==> config.mk <==
export PLATFORM = asap7
export DESIGN_NAME = keccak_pad_absorb
export DESIGN_NICKNAME = d
export VERILOG_FILES = /design/src/rtl/keccak_pad_absorb.sv
export SDC_FILE = /design/constraint.sdc
export NUM_CORES = 1
export LEC_CHECK = 0
export BUFFER_PORTS_ARGS = -buffer_cell BUFx2_ASAP7_75t_R
export CAP_MARGIN = 20
export CORE_ASPECT_RATIO = 1.25
export CORE_MARGIN = 0.5
export CORE_UTILIZATION = 55
export CORNER = TC
export CTS_CLUSTER_DIAMETER = 20
export DETAILED_ROUTE_END_ITERATION = 8
export MAX_ROUTING_LAYER = M5
export PLACE_DENSITY = 0.91
export SYNTH_ARGS = -nofsm -noshare
export SYNTH_HDL_FRONTEND = slang
export SYNTH_SLANG_ARGS = --single-unit
==> constraint.sdc <==
# times in ps, capacitances in fF
create_clock -name i_clk -period 446 [get_ports i_clk]
set_input_delay 133.8 -clock i_clk [delete_from_list [all_inputs] [get_ports i_clk]]
set_output_delay 133.8 -clock i_clk [all_outputs]
set_load 5 [all_outputs]
==> src/rtl/keccak_pad_absorb.sv <==
// rtl/keccak_pad_absorb.sv - Keccak pad10*1 padder and rate-block framer
// Streams a message in as words and emits rate-sized blocks with the padding merged in.
module keccak_pad_absorb #(
  parameter int BW_DATA    = 64,
  parameter int MAX_IBYTES = 1184,
  parameter int BW_IBLEN   = 11
) (
  input  logic                i_clk,
  input  logic                i_rstn,
  input  logic                i_start,
  input  logic [1:0]          i_mode,
  input  logic [BW_IBLEN-1:0] i_ibytes_len,
  input  logic [BW_DATA-1:0]  i_ibytes,
  input  logic                i_ibytes_valid,
  output logic                o_ibytes_ready,
  output logic [BW_DATA-1:0]  o_word,
  output logic                o_word_valid,
  input  logic                i_word_ready,
  output logic                o_blk_last,
  output logic                o_msg_last,
  output logic                o_busy,
  output logic                o_done
);
  localparam int NB = BW_DATA / 8;

  typedef logic [BW_IBLEN:0] off_t;
  typedef enum logic [1:0] {IDLE, DATA, PAD, DRAIN} state_e;

  function automatic logic [7:0] rate_of(input logic [1:0] m);
    case (m)
      2'd0:    rate_of = 8'd136;
      2'd1:    rate_of = 8'd72;
      2'd2:    rate_of = 8'd168;
      default: rate_of = 8'd136;
    endcase
  endfunction

  state_e              state_q;
  logic [BW_IBLEN-1:0] len_q;
  off_t                off_q;
  logic [7:0]          rw_q, wib_q, ds_q;
  logic [BW_DATA-1:0]  word_q;
  logic                valid_q, blk_last_q, msg_last_q, busy_q, done_q;

  logic [BW_IBLEN-1:0] len_sat;
  off_t                off_end, len_x, pos;
  logic                can_adv, load, blk_last_d, msg_last_d, last_data;
  logic [BW_DATA-1:0]  word_d;
  logic [7:0]          b;

  always_comb begin
    len_sat    = (i_ibytes_len > BW_IBLEN'(MAX_IBYTES)) ? BW_IBLEN'(MAX_IBYTES) : i_ibytes_len;
    len_x      = {1'b0, len_q};
    off_end    = off_q + off_t'(NB);
    can_adv    = !valid_q || i_word_ready;
    o_ibytes_ready = (state_q == DATA) && can_adv;
    load       = ((state_q == PAD) && can_adv) || (o_ibytes_ready && i_ibytes_valid);
    blk_last_d = (wib_q == rw_q - 8'd1);
    // The final block is the one whose end lies beyond the message length.
    msg_last_d = blk_last_d && (off_end > len_x);
    last_data  = (off_end >= len_x);
    word_d     = '0;
    pos        = '0;
    b          = '0;
    for (int k = 0; k < NB; k++) begin
      pos = off_q + off_t'(k);
      b   = ((state_q == DATA) && (pos < len_x)) ? i_ibytes[8*k +: 8] : 8'h00;
      if (pos == len_x) b = b ^ ds_q;
      if (msg_last_d && (k == NB - 1)) b = b | 8'h80;
      word_d[8*k +: 8] = b;
    end
  end

  always_ff @(posedge i_clk or negedge i_rstn) begin
    if (!i_rstn) begin
      state_q    <= IDLE;
      len_q      <= '0;
      off_q      <= '0;
      rw_q       <= '0;
      wib_q      <= '0;
      ds_q       <= '0;
      word_q     <= '0;
      valid_q    <= 1'b0;
      blk_last_q <= 1'b0;
      msg_last_q <= 1'b0;
      busy_q     <= 1'b0;
      done_q     <= 1'b0;
    end else begin
      done_q <= 1'b0;
      if (valid_q && i_word_ready) valid_q <= 1'b0;
      if (load) begin
        word_q     <= word_d;
        valid_q    <= 1'b1;
        blk_last_q <= blk_last_d;
        msg_last_q <= msg_last_d;
        off_q      <= off_end;
        wib_q      <= blk_last_d ? 8'd0 : wib_q + 8'd1;
      end
      case (state_q)
        IDLE: if (i_start) begin
          len_q   <= len_sat;
          rw_q    <= rate_of(i_mode) / 8'(NB);
          ds_q    <= i_mode[1] ? 8'h1F : 8'h06;
          off_q   <= '0;
          wib_q   <= '0;
          busy_q  <= 1'b1;
          state_q <= (len_sat == '0) ? PAD : DATA;
        end
        DATA: if (load) begin
          if (msg_last_d)     state_q <= DRAIN;
          else if (last_data) state_q <= PAD;
        end
        PAD: if (load && msg_last_d) state_q <= DRAIN;
        DRAIN: if (valid_q && i_word_ready) begin
          done_q  <= 1'b1;
          busy_q  <= 1'b0;
          state_q <= IDLE;
        end
        default: state_q <= IDLE;
      endcase
    end
  end

  assign o_word       = word_q;
  assign o_word_valid = valid_q;
  assign o_blk_last   = blk_last_q;
  assign o_msg_last   = msg_last_q;
  assign o_busy       = busy_q;
  assign o_done       = done_q;
endmodule
==> results of run 1 <==
per-stage QoR:
step           power [mW]  utilization [%]  hold slack [ps]
2_1_floorplan        1.27                -             55.0
3_3_place_gp         1.44             67.4             57.0
3_5_place_dp         1.45             67.4             57.4
4_1_cts              1.60             68.8             56.1
5_1_grt              1.66             68.8             56.9
6_report             1.61             68.8             55.7
power groups by stage:
stage,combinational (mW),clock (mW),sequential [mW]
after floorplan,0.786,0,0.482
after global placement,0.931,0,0.506
after detailed placement,0.941,0,0.509
after CTS,0.945,0.160,0.500
after global routing,0.986,0.168,0.508
final,0.949,0.159,0.500
registers in the layout, indices dropped and copies added (netlist names):
name,count
o_word,64
len_q,11
off_q,9
wib_q,8
rw_q,3
ds_q,2
state_q,2
o_blk_last,1
o_busy,1
o_done,1
o_msg_last,1
o_word_valid,1
cell type report:
cell class	count	share of cell area, %
Clock buffer	11	1.21
Clock inverter	5	0.751
Inverter	100	4.17
Multi-Input combinational cell	362	37.0
Sequential cell	104	37.6
Tap cell	102	2.84
Tie cell	104	4.34
Timing Repair Buffer	167	12.1
layout by cell type (no fill, tap or decap), types with 26 or more instances in the layout:
master / count
INVx1: 100
BUFx2: 150
AND3x1: 50
OA21x2: 26
DFFASRHQNx1: 104
TIEHIx1: 104
NAND2x1: 40
AO21x1: 44
AOI22x1: 26
cell families after synthesis:
group                      count (synthesis)  synth area share, %
AOI/OAI and AO/OA                        167                 23.2
xor gates and xnor gates                  13                 2.44
adders and majority gates                  2                0.307
buffers and inverters                    134                 8.42
DFF                                      104                 46.1
other                                      1               0.0512
and+or+nand+nor                          180                 19.5
how the worst max path moves through the flow:
stage / start / endpoint / slack [ps] / depth (start not counted)
3_5_place_dp: i_word_ready / wib_q[7] / 24 / 9
4_1_cts: off_q[7] / o_word[17] / 32 / 9
6_report: off_q[7] / o_word[17] / 28 / 9
2_1_floorplan: i_word_ready / wib_q[7] / 19 / 9
3_3_place_gp: i_word_ready / wib_q[7] / 26 / 9
5_1_grt: off_q[7] / o_word[17] / 19 / 9
per-layer routing:
layer	share of wire, %	track usage, %
M2	31	27.2
M3	51	25.9
M4	12	2.48
M5	6.0	5.15
M6	0	-
M7	0	-
==> reports/results.txt, run 1 <==
CTS clk-pin slew, worst paths: 31 ps
DR vias: 6602
Clk sink count: 104
Clock power share: 9.9%
Crit path cell chain: BUFx3, XNOR2x2, OA211x2, AO221x1, AO221x1, AO21x1, NOR3x1, AO221x1, OA21x2
Cell Count, Final, Fillers Out: 955
Post-DP Area: 103 µm²
Total of max-cap violations: 0
Hold Path Origin: o_blk_last
Post-Syn Instances: 601
Pre-CTS WS: 23.6 ps
DR iter-0 viols: 151
Wire per inst: 1.91 µm
Critical path's top delay family: compound AO/OA/AOI/OAI gates
Worst reg-to-reg path cell count: 9
M4 wire len: 223 µm
Ys Warns: 1
Critical Path RT: 499 ps
Synth Area per Inst: 0.142 µm²
Slew HR: 38.5%
TritonRoute pass-1 iters: 4
Final min period: 418 ps
Crit path DAT: 471 ps
Hold Buf Count CTS: 0
Max IR drop VDD: 9.26 mV
Sequential standard cell area: 39.4 µm²
Clock root buffer: BUFx4
Sequential share of power: 31.1%
Worst-Margin Slew: 197 ps
Inserted Clock Buffers: 9
Placed Cells: 939
Sw frac: 46.7%
CP max FO: 9
Crit Path Class: reg -> reg
Hold Path End: o_blk_last
Slowest-stage cell, CP: DFFASRHQNx1
Die X: 12.2 µm
Lkg Pwr: 70.6 nW
Commonest cells in the netlist: DFFASRHQNx1, INVx1, AND3x1
Hold Crit Class: reg -> reg
Most used cell, CP: AO221x1
Largest net degree at the start of global routing: 79
H-tree levels: 3
Row count: 51
Total GRT Usage: 16.1%
Post-Route WL: 1830 µm
Nets: 930
Final setup viols: 0
Layout cell share with drive strength beyond 1: 31.7%
DIE AREA: 182 µm²
Worst path bufs/invs: 1
Synth top area share: 46.1%
Crit path largest cell delay: 63 ps
Switching Power: 0.752 mW
Worst-Skew Late Latency: 68 ps
Reg-to-reg slack, setup: 28 ps
Synth cell types: 36
RSZ-0062 raised after global routing: no
Worst Skew: 6.07 ps
Fmax: 2390 MHz
Top FF cell, synth: DFFASRHQNx1
Yosys reg bits: 104
Reg-to-Reg End: o_word[17]
Gate power share: 59.0%
Hold Vio Cnt, Final: 0
ANT cells: 0
Initial Utilization: 56.1%
Area leader, netlist: DFFASRHQNx1
Final worst slack: 27.8 ps
Setup bufs post-CTS: 0
Outcome: finished clean
First-pass GRT wire length: 2930 µm
Synth area leaders: DFFASRHQNx1, AND3x1, INVx1
Avg Vias per Cell: 6.91
Vias in the first global route: 6222
Detailed-routing wirelength on M2: 566 µm
Final period utilization: 93.8%
Number of I/O pins: 152
Post-CTS Resized: 0
Hold depth: 1
Crit end category: register
Setup TNS: 0 ps
CTS tree: built
Worst reg2reg startpoint: off_q[7]
Port Buffers: 151
Wire length on M3: 927 µm
Area occupied by multi-input gates: 38.8 µm²
Die height: 14.9 µm
Filler cells: 752
Final instance area: 105 µm²
Startpoint Class: register
Pins Over Slew Limit: 0
Count leader, synth: DFFASRHQNx1
Post-DRT Antenna Nets: 0
Pwr/cell area: 15300 nW/µm²
P&R area growth vs syn: 22.6%
Drc violations: 0
Core Box Area: 152 µm²
Seq/Total Area, Yosys: 46.1%
Remaining global-route overflow: 0
Internal power: 0.857 mW
Dpl hpwl: 1430 µm
Bufs on Longest Clock Path: 2
Netlist Area Pre-Place: 85.5 µm²
Async S/R FF share, synth: 100%
RePlAce Congestion: 0.627
No activity file was read; power rests on OpenSTA's default activity.
==> run 2: changes to the inputs <==
REMOVE_ABC_BUFFERS = 1   (was not set)
==> run 2 against run 1 <==
Register-to-register slack is essentially flat. Sequential share of layout area grew 0.084 points. Cell count shrank 0.10%. Largest cell class unchanged. Clock skew shrank 0.79 ps. Global-route usage shrank 0.67 points. Combinational power shrank 0.8%. Worst hold slack lost 0.16 ps. Fmax is essentially flat. Die area is the same.
==> reports/results.txt, run 2 (synthesis gave the netlist of run 1 again) <==
Startpoint Class: register
Setup bufs post-CTS: 0
Crit path DAT: 480 ps
Total of max-cap violations: 0
DR iter-0 viols: 136
Slowest-stage cell, CP: DFFASRHQNx1
CTS clk-pin slew, worst paths: 32 ps
Initial Utilization: 56.1%
Hold Vio Cnt, Final: 0
Worst-Margin Slew: 211 ps
Post-Route WL: 1770 µm
Critical Path RT: 508 ps
First-pass GRT wire length: 2840 µm
TritonRoute pass-1 iters: 4
Total GRT Usage: 15.5%
CTS tree: built
RePlAce Congestion: 0.595
Max IR drop VDD: 8.16 mV
Filler cells: 803
Die X: 12.2 µm
Dpl hpwl: 1370 µm
Largest register FFs: 64
Final min period: 418 ps
Remaining global-route overflow: 0
Nets: 929
Hold Buf Count CTS: 0
Crit Path Class: reg -> reg
Slew HR: 33.9%
Pwr/cell area: 15300 nW/µm²
Placed Cells: 938
Cell Count, Final, Fillers Out: 954
Outcome: finished clean
Crit end category: register
Pins Over Slew Limit: 0
Bufs on Longest Clock Path: 2
Fmax: 2390 MHz
Worst Skew: 5.28 ps
Crit path cell chain: OR5x1, BUFx3, XNOR2x2, AND2x2, OR4x1, OR4x1, OA211x2, AO22x1, AO221x2
ANT cells: 0
Post-DRT Antenna Nets: 0
Post-CTS Resized: 0
Core Box Area: 152 µm²
Drc violations: 0
Largest net degree at the start of global routing: 81
Number of I/O pins: 152
Most used cell, CP: OR4x1
Commonest non-fill, non-tap cell in the layout: BUFx2
Most frequent cells in the layout: BUFx2, DFFASRHQNx1, TIEHIx1, INVx1, AND3x1
WHS: 55.5 ps
Worst-Skew Late Latency: 67 ps
Final period utilization: 93.7%
H-tree levels: 3
Inserted Clock Buffers: 9
Row count: 51
Layout cell share with drive strength beyond 1: 31.6%
Wire per inst: 1.86 µm
RSZ-0062 raised after global routing: no
Clock root buffer: BUFx4
Avg Vias per Cell: 6.82
Clk sink count: 104
Vias in the first global route: 6069
Final setup viols: 0
Port Buffers: 151
DR vias: 6511
Die height: 14.9 µm
Lkg Pwr: 70.4 nW
P&R area growth vs syn: 22.4%
CP max FO: 6
Hold Crit Class: reg -> reg
DIE AREA: 182 µm²
Reg-to-reg slack, setup: 28 ps
Crit path largest cell delay: 86 ps
## run 2: critical path, delay by kind of cell (launching register included)
family / cells / cell delay, ps
simple gates: 4 / 163
buf+inv: 1 / 29
flops: 1 / 86
compound gates: 3 / 103
xor+xnor: 1 / 29
## run 2: path summary, 6_finish.rpt
path | from | endpoint | cells past startpoint
worst min register to register | o_word[28] | o_word[28] | 1
worst max-delay path | off_q[7] | state_q[0] | 9
worst min-delay path | o_word[28] | o_word[28] | 1
worst max register to register | off_q[7] | state_q[0] | 9
min in group asynchronous | i_rstn | o_word[55] | 1
max in group asynchronous | i_rstn | o_done | 2
## run 2: per-stage QoR
stage	power (mW)	utilization, %	instance area, µm²	TNS, ps	setup WS [ps]
global route	1.65	68.6	105	0	21.8
CTS	1.59	68.6	105	0	29.4
global placement	1.43	67.3	103	0	26.3
detailed placement	1.44	67.3	103	0	21.2
finish	1.60	68.6	105	0	28.0
floorplan	1.24	-	87.2	-202	-80.0
## run 2: area by class of cell
| cell class | instances | area [µm²] | area share [%] |
|---|---|---|---|
| sequential | 104 | 39.4 | 37.7 |
| tie | 104 | 4.55 | 4.35 |
| clock inverter | 5 | 0.773 | 0.739 |
| timing repair buffer | 166 | 12.5 | 12.0 |
| clock buffer | 11 | 1.20 | 1.14 |
| multi-input combinational | 362 | 38.8 | 37.1 |
| inverter | 100 | 4.37 | 4.18 |
| tap | 102 | 2.97 | 2.84 |
## run 2: layer usage
metal / wire length, µm / global-route usage, % / vias up
M1: - / - / 2450
M6: 0 / - / 0
M2: 584 / 27.5 / 3496
M5: 75 / 3.71 / 0
M3: 900 / 24.6 / 482
M7: 0 / - / -
M4: 210 / 2.57 / 83
## run 2: power breakdown
group	leakage [nW]	internal [mW]	total, mW	switching (mW)
logic	51.1	0.380	0.941	0.562
clock network	2.18	0.0562	0.156	0.0998
registers	17.1	0.415	0.499	0.0839
total	70.4	0.851	1.60	0.745
